### src/rtl/dmem_access_unit.sv
// Load/store initiator between the memory stage and a word-addressed data memory.
// Sub-word stores are read-modify-write; loads are lane-selected and sign/zero-extended.
module dmem_access_unit #(
    parameter int ADDR_W = 7
) (
    input  logic              clk,
    input  logic              rst_n,
    input  logic              req_valid_i,
    output logic              req_ready_o,
    input  logic              req_write_i,
    input  logic [1:0]        req_size_i,
    input  logic              req_unsigned_i,
    input  logic [31:0]       req_addr_i,
    input  logic [31:0]       req_wdata_i,
    output logic              resp_valid_o,
    output logic              resp_err_o,
    output logic [31:0]       resp_rdata_o,
    output logic [ADDR_W-1:0] mem_addr_o,
    output logic              mem_read_o,
    output logic              mem_write_o,
    output logic [31:0]       mem_wdata_o,
    input  logic [31:0]       mem_rdata_i
);

    typedef enum logic [2:0] {
        ST_IDLE,
        ST_LOAD,
        ST_STORE,
        ST_RMW_RD,
        ST_RMW_WR,
        ST_RESP
    } state_t;

    state_t            state_q, state_d;
    logic [ADDR_W+1:0] addr_q, addr_d;
    logic [1:0]        size_q, size_d;
    logic              uns_q, uns_d;
    logic [31:0]       wdata_q, wdata_d;
    logic              err_q, err_d;
    logic [31:0]       merge_q, merge_d;
    logic [31:0]       rdata_q, rdata_d;

    logic              req_bad;
    logic [7:0]        ld_byte;
    logic [15:0]       ld_half;
    logic [31:0]       load_ext;
    logic [3:0]        lane_en;
    logic [31:0]       lane_data;
    logic [31:0]       merged;

    assign req_bad = (req_size_i == 2'b11)
                   || ((req_size_i == 2'b01) && req_addr_i[0])
                   || ((req_size_i == 2'b10) && (req_addr_i[1:0] != 2'b00))
                   || (|req_addr_i[31:ADDR_W+2]);

    // Lane select and extension of the word read during LOAD.
    always_comb begin
        ld_byte = mem_rdata_i[7:0];
        case (addr_q[1:0])
            2'd1:    ld_byte = mem_rdata_i[15:8];
            2'd2:    ld_byte = mem_rdata_i[23:16];
            2'd3:    ld_byte = mem_rdata_i[31:24];
            default: ld_byte = mem_rdata_i[7:0];
        endcase
        ld_half = addr_q[1] ? mem_rdata_i[31:16] : mem_rdata_i[15:0];
        case (size_q)
            2'b00:   load_ext = {{24{~uns_q & ld_byte[7]}}, ld_byte};
            2'b01:   load_ext = {{16{~uns_q & ld_half[15]}}, ld_half};
            default: load_ext = mem_rdata_i;
        endcase
    end

    always_comb begin
        if (size_q == 2'b00) begin
            lane_en   = 4'b0001 << addr_q[1:0];
            lane_data = {4{wdata_q[7:0]}};
        end else begin
            lane_en   = addr_q[1] ? 4'b1100 : 4'b0011;
            lane_data = {2{wdata_q[15:0]}};
        end
    end

    for (genvar gi = 0; gi < 4; gi++) begin : g_lane
        assign merged[8*gi +: 8] = lane_en[gi] ? lane_data[8*gi +: 8] : mem_rdata_i[8*gi +: 8];
    end

    always_comb begin
        state_d      = state_q;
        addr_d       = addr_q;
        size_d       = size_q;
        uns_d        = uns_q;
        wdata_d      = wdata_q;
        err_d        = err_q;
        merge_d      = merge_q;
        rdata_d      = rdata_q;
        req_ready_o  = 1'b0;
        resp_valid_o = 1'b0;
        resp_err_o   = 1'b0;
        mem_read_o   = 1'b0;
        mem_write_o  = 1'b0;
        mem_addr_o   = '0;
        mem_wdata_o  = '0;
        case (state_q)
            ST_IDLE: begin
                req_ready_o = 1'b1;
                if (req_valid_i) begin
                    addr_d  = req_addr_i[ADDR_W+1:0];
                    size_d  = req_size_i;
                    uns_d   = req_unsigned_i;
                    wdata_d = req_wdata_i;
                    err_d   = req_bad;
                    if (req_bad)
                        state_d = ST_RESP;
                    else if (!req_write_i)
                        state_d = ST_LOAD;
                    else if (req_size_i == 2'b10)
                        state_d = ST_STORE;
                    else
                        state_d = ST_RMW_RD;
                end
            end
            ST_LOAD: begin
                mem_read_o = 1'b1;
                mem_addr_o = addr_q[ADDR_W+1:2];
                rdata_d    = load_ext;
                state_d    = ST_RESP;
            end
            ST_STORE: begin
                mem_write_o = 1'b1;
                mem_addr_o  = addr_q[ADDR_W+1:2];
                mem_wdata_o = wdata_q;
                rdata_d     = '0;
                state_d     = ST_RESP;
            end
            ST_RMW_RD: begin
                mem_read_o = 1'b1;
                mem_addr_o = addr_q[ADDR_W+1:2];
                merge_d    = merged;
                state_d    = ST_RMW_WR;
            end
            ST_RMW_WR: begin
                mem_write_o = 1'b1;
                mem_addr_o  = addr_q[ADDR_W+1:2];
                mem_wdata_o = merge_q;
                rdata_d     = '0;
                state_d     = ST_RESP;
            end
            ST_RESP: begin
                resp_valid_o = 1'b1;
                resp_err_o   = err_q;
                state_d      = ST_IDLE;
            end
            default: state_d = ST_IDLE;
        endcase
    end

    assign resp_rdata_o = rdata_q;

    always_ff @(posedge clk or negedge rst_n) begin
        if (!rst_n) begin
            state_q <= ST_IDLE;
            addr_q  <= '0;
            size_q  <= '0;
            uns_q   <= 1'b0;
            wdata_q <= '0;
            err_q   <= 1'b0;
            merge_q <= '0;
            rdata_q <= '0;
        end else begin
            state_q <= state_d;
            addr_q  <= addr_d;
            size_q  <= size_d;
            uns_q   <= uns_d;
            wdata_q <= wdata_d;
            err_q   <= err_d;
            merge_q <= merge_d;
            rdata_q <= rdata_d;
        end
    end

endmodule

### config.mk
export PLATFORM = asap7
export DESIGN_NAME = dmem_access_unit
export DESIGN_NICKNAME = d
export VERILOG_FILES = /design/src/rtl/dmem_access_unit.sv
export SDC_FILE = /design/constraint.sdc
export NUM_CORES = 1
export LEC_CHECK = 0
export ABC_AREA = 0
export ABC_CLOCK_PERIOD_IN_PS = 1250
export BUFFER_PORTS_ARGS = -buffer_cell BUFx2_ASAP7_75t_R
export CAP_MARGIN = 20
export CORE_AREA = 1 1 15.3 12
export CORNER = WC
export DETAILED_ROUTE_END_ITERATION = 10
export DIE_AREA = 0 0 16.3 13
export GPL_TIMING_DRIVEN = 1
export HOLD_SLACK_MARGIN = 8.0
export MAX_ROUTING_LAYER = M5
export PLACE_DENSITY = 0.87
export SETUP_SLACK_MARGIN = 50.0
export SYNTH_ARGS = -nofsm -noshare
export SYNTH_HDL_FRONTEND = slang
export SYNTH_SLANG_ARGS = --single-unit
### constraint.sdc
# times in ps, capacitances in fF
create_clock -name clk -period 1250 [get_ports clk]
set_clock_uncertainty 5 [all_clocks]
set_input_delay 187.5 -clock clk [delete_from_list [all_inputs] [get_ports clk]]
set_output_delay 187.5 -clock clk [all_outputs]
set_load 3 [all_outputs]
==> results of run 1 <==
## Yosys cell counts, drive strengths merged, types with 2 or more instances
| library cell | n | area, um2 |
|---|---|---|
| DFFASRHQN | 112 | 42.5 |
| AO21 | 75 | 6.56 |
| BUF | 58 | 4.64 |
| NOR2 | 47 | 4.11 |
| INV | 45 | 2.04 |
| NAND2 | 39 | 3.41 |
| OA211 | 35 | 4.08 |
| AOI21 | 33 | 3.85 |
| AO221 | 32 | 4.67 |
| OAI22 | 32 | 4.67 |
| AND3 | 27 | 2.36 |
| AO32 | 14 | 1.63 |
| AND2 | 13 | 1.20 |
| OR4 | 8 | 0.831 |
| OR3 | 5 | 0.437 |
| AO22 | 3 | 0.394 |
| OR2 | 3 | 0.262 |
| OA21 | 2 | 0.204 |
## per-stage QoR
| stage | hold slack [ps] | setup WS (ps) | instances | total power, mW | cell area, um2 |
|---|---|---|---|---|---|
| after global placement | 82.1 | 541 | 907 | 0.360 | 105 |
| after floorplan | 79.9 | 706 | 702 | 0.318 | 93.8 |
| after detailed placement | 83.8 | 520 | 907 | 0.364 | 105 |
| after CTS | 82.9 | 404 | 922 | 0.401 | 106 |
| after global routing | 85.3 | 381 | 924 | 0.419 | 107 |
| final | 83.2 | 402 | 924 | 0.405 | 107 |
## power by group through the flow
stage / combinational (mW) / clock [mW] / sequential, mW
global placement: 0.217 / 0 / 0.143
global route: 0.235 / 0.0408 / 0.143
detailed placement: 0.221 / 0 / 0.143
floorplan: 0.183 / 0 / 0.135
CTS: 0.222 / 0.0385 / 0.141
finish: 0.225 / 0.0380 / 0.141
## kinds of logic after synthesis
group,Yosys count
DFF,112
buffers and inverters,103
other,1
and+or+nand+nor,145
xor gates and xnor gates,1
AOI/OAI and AO/OA,229
## final timing paths
path	from	end	slack, ps	depth (start not counted)
worst min register to register	merge_q[7]	merge_q[7]	83	1
worst min-delay path	merge_q[7]	merge_q[7]	83	1
min in group asynchronous	rst_n	resp_rdata_o[18]	101	1
worst max-delay path	state_q[1]	mem_wdata_o[23]	402	4
max in group asynchronous	rst_n	merge_q[1]	920	2
worst max register to register	state_q[1]	wdata_q[24]	681	5
## area by class of cell
| cell class | count | area, um2 | share of cell area |
|---|---|---|---|
| Clock buffer | 12 | 1.14 | 0.0107 |
| Clock inverter | 3 | 0.233 | 0.00219 |
| Inverter | 45 | 2.04 | 0.0191 |
| Multi-Input combinational cell | 375 | 39.8 | 0.373 |
| Sequential cell | 112 | 42.5 | 0.398 |
| Tap cell | 80 | 2.33 | 0.0219 |
| Tie cell | 112 | 4.90 | 0.0460 |
| Timing Repair Buffer | 185 | 13.7 | 0.129 |
## worst max-delay path, delay by kind of cell, from the launching register on
| family | cells | cell delay, ps |
|---|---|---|
| buffers and inverters | 2 | 181 |
| flip-flops | 1 | 174 |
| AND/OR/NAND/NOR | 1 | 150 |
| AO/OA/AOI/OAI | 1 | 39 |
## sequential cells by signal (all words and copies together), names as in the netlist
name          cells
addr_q            9
err_q             1
merge_q          32
resp_rdata_o     32
size_q            2
state_q           3
uns_q             1
wdata_q          32
## routing by layer
layer / up-vias / global-route usage
M1: 2508 / -
M2: 3781 / 0.296
M3: 734 / 0.234
M4: 128 / 0.0442
M5: 0 / 0.0431
M6: 0 / -
M7: - / -
==> summary.md, run 1 <==
| Metric | Value |
|---|---|
| I/O pin count | 179 |
| Number of global-route vias before repair | 6,475 |
| WL final | about 2.2 mm |
| Row count | 40 |
| Combinational share of power | 0.557 |
| Largest net degree at the start of global routing | 81 |
| Gr usage total | 0.163 |
| Clock power share | 0.094 |
| Uppermost layer routed | M5 |
| Net Sw Frac | 0.438 |
| CTS tree | done |
| Post-synthesis cell count | between 500 and 600 |
| WP data arrival | 656 ps |
| Fin util | 0.692 |
| Pint | 0.226 mW |
| Relative slew slack | 0.0819 |
| N_diodes | 0 |
| First-pass GRT wire length | approximately 3.3 mm |
| CP Launch Type | flip-flop |
| Post-CTS Setup Inserts | 0 |
| Maximum clock rate | 1.18 GHz |
| Sequential-to-total area share from yosys stat | 0.477 |
| Asr flop ratio synth | 1.00 |
| Number of H-tree levels | 3 |
| Worst EP required | about 1100 ps |
| Worst-path fanout max | 19 |
| M3 WL | 1.00 mm |
| Layout area overhead | 19.8% |
| Nets | 943 |
| Post-DRT Antenna Nets | 0 |
| Synth Register Bits | 112 |
| Post-DP HPWL | between 1.5 and 2 mm |
| Max incr delay on CP | 174 ps |
| Deepest clock path buffer count | 2 |
| Drt drc | 0 |
| Drt pass-1 iters | 5 |
| Psw | 0.177 mW |
| Full die area | roughly 210 um2 |
| Initial Utilization | 0.578 |
| RSZ-0062 raised after global routing | no |
| Compound-gate portion of the synthesized area | 0.299 |
| Worst-Skew Late Latency | 100 ps |
| Crit path cell chain | OR3x1 > BUFx2 > OAI22x1 > BUFx2 |
| Share of post-route cells with drive strength above 1 | 0.308 |
| WL M2 | 700 um |
| Largest family of logic cells by synthesized area | compound AO/OA/AOI/OAI gates |
| Predominant post-synthesis flop cell | DFFASRHQNx1 |
| Cell area after synthesis | 89.0 um2 |
| LEAKAGE | 991 nW |
| Syn avg cell area | 0.151 um2 |
| Routed length per instance | roughly 2.3 um |
| Netlist cell types | 32 |
| Commonest non-fill, non-tap cell in the layout | BUFx2 |
| Worst Tran Pin Value | approximately 290 ps |
| Clock transition at the registers of the reported paths | 44 ps |
| Final hold vios | 0 |
| Fin crit share | 0.679 |
| WL M4 | 345 um |
| VDD IR max | 1.43 mV |
| CTS sink cnt | 112 |
| Routability cong. | 0.682 |
| Die H | approximately 13 um |
| Initial drt markers | 260 |
| Register share of total power | 0.349 |
| Crit-path slowest cell | DFFASRHQNx1 |
| Core area | 154 um2 |
| Hold crit path type | flip-flop to flip-flop |
| IO buf count | 178 |
| XOR/XNOR Fraction of Synth Area | 0.00180 |
| Crit path kind | flip-flop to output pin |
| # resized after CTS | 0 |
| Die width | between 15 and 20 um |
| # hold bufs at CTS | 0 |
| Top cell by count, worst path | BUFx2 |
| Via count | 7,151 |
| Max Slew Vio Count | 0 |
| Crit end category | output pin |
| Total gr overflow | 0 |
| CTS Buf Count | 9 |
| Synth warnings | 1 |
| Cell area power density | 3790 nW/um2 |
| Setup TNS | 0 ps |
| Fraction of the mapped netlist area in adder cells | 0 |
| Fill cell count | 819 |
| Status | finished, final reports clean |
| Max-Cap Viols | 0 |
| Area share of and/or/nand/nor cells after synthesis | 0.146 |
| Root buffer cell | BUFx4 |
| Post-route minimum period | 848 ps |
| Most frequent cells in the layout | BUFx2 (183), DFFASRHQNx1 (112), TIEHIx1 (112) |
| Routed vias/inst | 7.74 |
| # setup viols final | 0 |
Note: power is estimated with default switching activity, not from simulation.
==> run 2: changes to the inputs <==
ABC_CLOCK_PERIOD_IN_PS = 700   (was 1250)
CORE_AREA = 1 1 16.7 13   (was 1 1 15.3 12)
DIE_AREA = 0 0 17.7 14   (was 0 0 16.3 13)
PLACE_DENSITY = 0.78   (was 0.87)
clock period = 700 ps   (was 1250 ps; I/O delays follow)
==> summary.md, run 2 (synthesized netlist as in run 1, its figures left out) <==
| Metric | Value |
|---|---|
| Row count | 44 (+10%) |
| Full die area | 248 um2 (+17%) |
| Deepest clock path buffer count | 2 (unchanged) |
| Crit end category | output pin |
| Share of post-route cells with drive strength above 1 | 0.317 (+0.00847) |
| Layout area overhead | 21.3% |
| Commonest non-fill, non-tap cell in the layout | BUFx2 |
| Crit path cell chain | INVx3 > OR3x2 > BUFx5 > OAI22x1 > BUFx2 |
| Routed length per instance | 2.38 um (+1.7%) |
| Multi-input gate area | 39.8 um2 (about the same) |
| RSZ-0062 raised after global routing | no |
| Max-Cap Viols | 0 (unchanged) |
| Initial Utilization | 0.478 (-0.0996) |
| Setup TNS | 0 ps (unchanged) |
| LEAKAGE | 1010 nW (+2.3%) |
| Worst-Skew Late Latency | 102 ps (+2 ps) |
| Max incr delay on CP | 126 ps (-47 ps) |
| Hold crit path type | input port to async pin |
| Most frequent cells in the layout | BUFx2 (186), DFFASRHQNx1 (112), TIEHIx1 (112) |
| Root buffer cell | BUFx4 |
| Largest net degree at the start of global routing | 73 (-9.9%) |
| Register area | 42.5 um2 (unchanged) |
| Worst-path fanout max | 17 (-2) |
| Most used routing layer | M2 |
| Maximum clock rate | 1.60 GHz |
| Number of global-route vias before repair | 6,294 (-2.8%) |
| N_diodes | 0 (unchanged) |
| WP data arrival | 513 ps (-142 ps) |
| Post-DRT Antenna Nets | 0 (unchanged) |
| VDD IR max | 2.47 mV (+73%) |
| Routed vias/inst | 7.62 (-1.6%) |
| IO buf count | 178 (unchanged) |
| Clock transition at the registers of the reported paths | 45 ps (about the same) |
| Via count | 7,166 (+0.21%) |
| Core area | 186 um2 (+21%) |
| I/O pin count | 179 (unchanged) |
| WL final | 2.24 mm (+3.6%) |
| Worst EP required | 590 ps (-468 ps) |
| Setup WS pre-CTS | 149 ps (-371 ps) |
| Final hold vios | 0 (unchanged) |
| Routability cong. | 0.625 (-8.3%) |
| M2 GRT Util | 0.284 (-0.0125) |
| Drt drc | 0 (unchanged) |
| Nets | 952 (+0.95%) |
| Status | finished, final reports clean |
| CTS tree | done |
| Initial drt markers | 251 (-3.5%) |
| Post-DP HPWL | 1.72 mm (+1.8%) |
| Final WS setup | 76.5 ps (-325 ps) |
| Worst Tran Pin Value | 262 ps (-32.0 ps) |
| Cell area power density | 6740 nW/um2 (+78%) |
| Fill cell count | 1,016 (+24%) |
| Relative slew slack | 0.182 (+0.100) |
| Max Slew Vio Count | 0 (unchanged) |
| # setup viols final | 0 (unchanged) |
| Post-route minimum period | 623 ps |
| Crit path kind | flip-flop to output pin |
| CTS sink cnt | 112 (unchanged) |
| Gr usage total | 0.142 (-0.0209) |
| Fin crit share | 0.891 |
| Total gr overflow | 0 (unchanged) |
| CTS Buf Count | 9 (unchanged) |
| Global Route M3 Usage | 0.187 (-0.0473) |
| Drt pass-1 iters | 4 (-1) |
| CP Launch Type | flip-flop |
| First-pass GRT wire length | 3.41 mm (+2.0%) |
| Crit-path slowest cell | DFFASRHQNx1 |
| Die H | 14 um (+7.7%) |
| M4 usage | 0.0388 (-0.00537) |
| Die width | 17.7 um (+8.6%) |
| Number of H-tree levels | 3 (unchanged) |
-- run 2: cell types whose count changed in the layout (fill, tap and decap cells not counted), moves of 2 or more --
cell    before  now
BUFx10       0    2
INVx3        4    2
BUFx3        1    5
BUFx2      183  186
-- run 2: layout make-up --
class	instances	area share
timing repair buffer	194	0.134
clock buffer	12	0.0130
inverter	45	0.0189
clock inverter	3	0.00270
multi-input combinational	375	0.369
tap	88	0.0238
tie	112	0.0454
sequential	112	0.394
-- run 2: final timing paths --
path	from	end	slack [ps]	cells after the start
setup / recovery	state_q[0]	mem_wdata_o[11]	77	5
hold / removal	rst_n	wdata_q[16]	15	1
setup reg to reg	state_q[2]	wdata_q[18]	177	5
hold reg to reg	merge_q[11]	merge_q[11]	83	1
max in group asynchronous	rst_n	resp_rdata_o[9]	500	2
min in group clk	req_wdata_i[28]	wdata_q[28]	20	2
-- run 2: critical path: cells and delay by family, from the launching register on --
| kind | cells | cell delay, ps |
|---|---|---|
| buffers and inverters | 3 | 156 |
| flip-flops | 1 | 126 |
| AND/OR/NAND/NOR | 1 | 91 |
| AO/OA/AOI/OAI | 1 | 31 |
-- run 2: what timing repair did --
action                                  in CTS  in global routing
pin swaps                                    0                  0
hold endpoints to repair                     0                  0
endpoints found under the setup margin      17                  4
cloned                                       0                  0
hold buffers                                 0                  0
gates resized for setup                      1                  0
setup buffers                                0                  3
-- run 2: metal layers --
metal / wire length [um] / up-vias
M7: 0 / -
M2: 865 / 3904
M3: 963 / 630
M6: 0 / 0
M5: 93 / 0
M4: 315 / 106
M1: - / 2526
-- run 2: power breakdown --
part | switching, mW | internal [mW]
logic | 0.225 | 0.174
registers | 0.0454 | 0.203
clock network | 0.0478 | 0.0307
-- run 2: metrics by stage --
| step | area [um2] | hold slack (ps) | power, mW | instances | utilization |
|---|---|---|---|---|---|
| after global placement | 106 | 84.4 | 0.645 | 923 | 0.569 |
| final | 108 | 14.5 | 0.727 | 941 | 0.580 |
| after CTS | 108 | 18.6 | 0.724 | 938 | 0.579 |
| after detailed placement | 106 | 83.9 | 0.648 | 923 | 0.569 |
| after floorplan | 93.8 | 71.8 | 0.567 | 702 | - |
| after global routing | 108 | 11.7 | 0.754 | 941 | 0.580 |
==> run 3: changes to the inputs <==
ABC_CLOCK_PERIOD_IN_PS = 610   (was 700)
CORE_AREA = 1 1 15.8 12.4   (was 1 1 16.7 13)
DIE_AREA = 0 0 16.8 13.4   (was 0 0 17.7 14)
PLACE_DENSITY = 0.82   (was 0.78)
clock period = 610 ps   (was 700 ps; I/O delays follow)
==> summary.md, run 3 (synthesized netlist as in run 1, its figures left out) <==
| Metric | Value |
|---|---|
| Final hold vios | 0 (unchanged) |
| Largest delay share family, worst path | buffers and inverters |
| Initial drt markers | 264 (+5.2%) |
| LEAKAGE | 1070 nW (+5.8%) |
| Layout area overhead | 25.5% |
| Fill cell count | 844 (-17%) |
| Crit path kind | flip-flop to output pin |
| Core area | 163 um2 (-12%) |
| Die width | 16.8 um (-5.1%) |
| Nets | 995 (+4.5%) |
| IO buf count | 178 (unchanged) |
| Share of post-route cells with drive strength above 1 | 0.350 (+0.0335) |
| Register share of total power | 0.333 (-0.009) |
| Max Slew Vio Count | 0 (unchanged) |
| Drt drc | 0 (unchanged) |
| Cell area power density | 7600 nW/um2 (+13%) |
| Post-Layout Cell Count | 979 (+4.0%) |
| Pint | 0.477 mW (+17%) |
| Via count | 7,222 (+0.78%) |
| Worst Tran Pin Value | 273 ps (+11.5 ps) |
| RSZ-0062 raised after global routing | yes |
| # setup viols final | 0 (unchanged) |
| Multi-input gate area | 39.8 um2 (unchanged) |
| Clock transition at the registers of the reported paths | 44 ps (about the same) |
| VDD IR max | 2.93 mV (+18%) |
| CP startpoint | state_q[1] |
| Full die area | 225 um2 (-9.2%) |
| Routed length per instance | 2.30 um (-3.2%) |
| Maximum clock rate | 1.83 GHz |
| Number of global-route vias before repair | 6,686 (+6.2%) |
| Number of H-tree levels | 3 (unchanged) |
| Largest net degree at the start of global routing | 81 (+11%) |
| Die H | 13.4 um (-4.3%) |
| N_diodes | 0 (unchanged) |
| Worst EP required | 514 ps (-77 ps) |
| Crit-path slowest cell | DFFASRHQNx1 |
| Combinational share of power | 0.559 (+0.009) |
| Setup TNS | 0 ps (unchanged) |
| Clock power share | 0.109 (about the same) |
| Inst Count DP | 914 (-0.98%) |
| Routed vias/inst | 7.38 (-3.1%) |
| Post-route minimum period | 547 ps |
| Worst-path fanout max | 19 (+2) |
| Crit path cell chain | BUFx3 > INVx2 > OR3x2 > BUFx12f > OAI22x1 > BUFx2 |
| Reg-to-reg setup timing slack | 76 ps (-101 ps) |
| Hold crit path type | input port to flip-flop |
| Net Sw Frac | 0.436 (-0.000963) |
| Reg2reg end | wdata_q[24] |
| Drt pass-1 iters | 4 (unchanged) |
| First-pass GRT wire length | 3.45 mm (+1.2%) |
| CTS Buf Count | 9 (unchanged) |
| FF-to-FF path depth | 7 (+2) |
| Crit path to | mem_wdata_o[24] |
| Row count | 41 (-6.8%) |
| WL final | 2.25 mm (+0.67%) |
| Commonest non-fill, non-tap cell in the layout | BUFx2 |
| CP Launch Type | flip-flop |
| Worst-Skew Late Latency | 102 ps (about the same) |
| Buf/Inv on CP | 4 (+1) |
| Root buffer cell | BUFx4 |
| Register area | 42.5 um2 (unchanged) |
| Fin crit share | 0.896 |
| Overall Power | 0.849 mW (+17%) |
| Total gr overflow | 0 (unchanged) |
| Stages on the worst setup path | 6 (+1) |
| Relative slew slack | 0.146 (-0.0358) |
| Max-Cap Viols | 0 (unchanged) |
| Gr usage total | 0.157 (+0.0154) |
| Status | finished, final reports clean |
| Post-DP HPWL | 1.72 mm (about the same) |
| CTS sink cnt | 112 (unchanged) |
| Initial Utilization | 0.545 (+0.0669) |
| WP data arrival | 450 ps (-63 ps) |
| Start of the worst register-to-register path | state_q[1] |
| Psw | 0.370 mW (+17%) |
| Crit end category | output pin |
| Post-DRT Antenna Nets | 0 (unchanged) |
| Routability cong. | 0.643 (+2.8%) |
| CTS tree | done |
| I/O pin count | 179 (unchanged) |
| Most frequent cells in the layout | BUFx2 (219), DFFASRHQNx1 (112), TIEHIx1 (112) |
| Deepest clock path buffer count | 2 (unchanged) |
| Max incr delay on CP | 101 ps (-25 ps) |
run 3: cell types whose count changed in the layout (fill, tap and decap cells not counted), sizes merged:
cell / previous run / this run
BUF: 206 / 249
CKINVDC: 0 / 1
run 3: power by group through the flow:
stage                     logic (mW)  clock network [mW]  registers (mW)
after detailed placement       0.454                   0           0.289
after CTS                      0.466              0.0934           0.282
after global placement         0.447                   0           0.288
after floorplan                0.375                   0           0.276
final                          0.474              0.0921           0.282
after global routing           0.495              0.0986           0.285
run 3: layer usage:
layer	routed length, um	track usage	part of all wire	up-vias
M1	-	-	-	2613
M2	788	0.289	0.35	3836
M3	1050	0.226	0.47	668
M4	331	0.0507	0.15	105
M5	81	0.0304	0.036	0
M6	0	-	0	0
M7	0	-	0	-
run 3: repair_timing:
action                                 in CTS  in global routing
resized for setup                          11                 15
endpoints found under the hold margin      33                 13
setup endpoints to repair                  40                 33
pin swaps                                   1                  0
setup buffers                               4                  4
hold buffers                               33                  8
run 3: per-stage QoR:
stage	util	worst slack, ps	instance area [um2]	hold WS (ps)
finish	0.684	63.3	112	17.4
global route	0.684	47.5	112	12.5
CTS	0.677	51.1	110	8.03
detailed placement	0.647	89.3	106	83.0
global placement	0.647	107	106	82.1
floorplan	-	162	93.8	58.3
run 3: layout make-up:
class,count,share of cell area
Sequential cell,112,0.380
Multi-Input combinational cell,375,0.356
Timing Repair Buffer,237,0.162
Tie cell,112,0.0439
Tap cell,82,0.0214
Inverter,45,0.0183
Clock buffer,12,0.0123
Clock inverter,4,0.00562
run 3: worst min-delay path by stage:
stage,start,to,slack (ps),cells past startpoint
6_report,req_write_i,state_q[1],17,3
5_1_grt,req_write_i,state_q[1],12,3
4_1_cts,req_wdata_i[31],wdata_q[31],8,2
3_5_place_dp,merge_q[4],merge_q[4],83,1
3_3_place_gp,merge_q[4],merge_q[4],82,1
2_1_floorplan,rst_n,addr_q[0],58,0
run 3: worst min-delay path, delay by kind of cell:
family | cells | cell delay [ps]
buffers and inverters | 2 | 41
AND/OR/NAND/NOR | 1 | 18
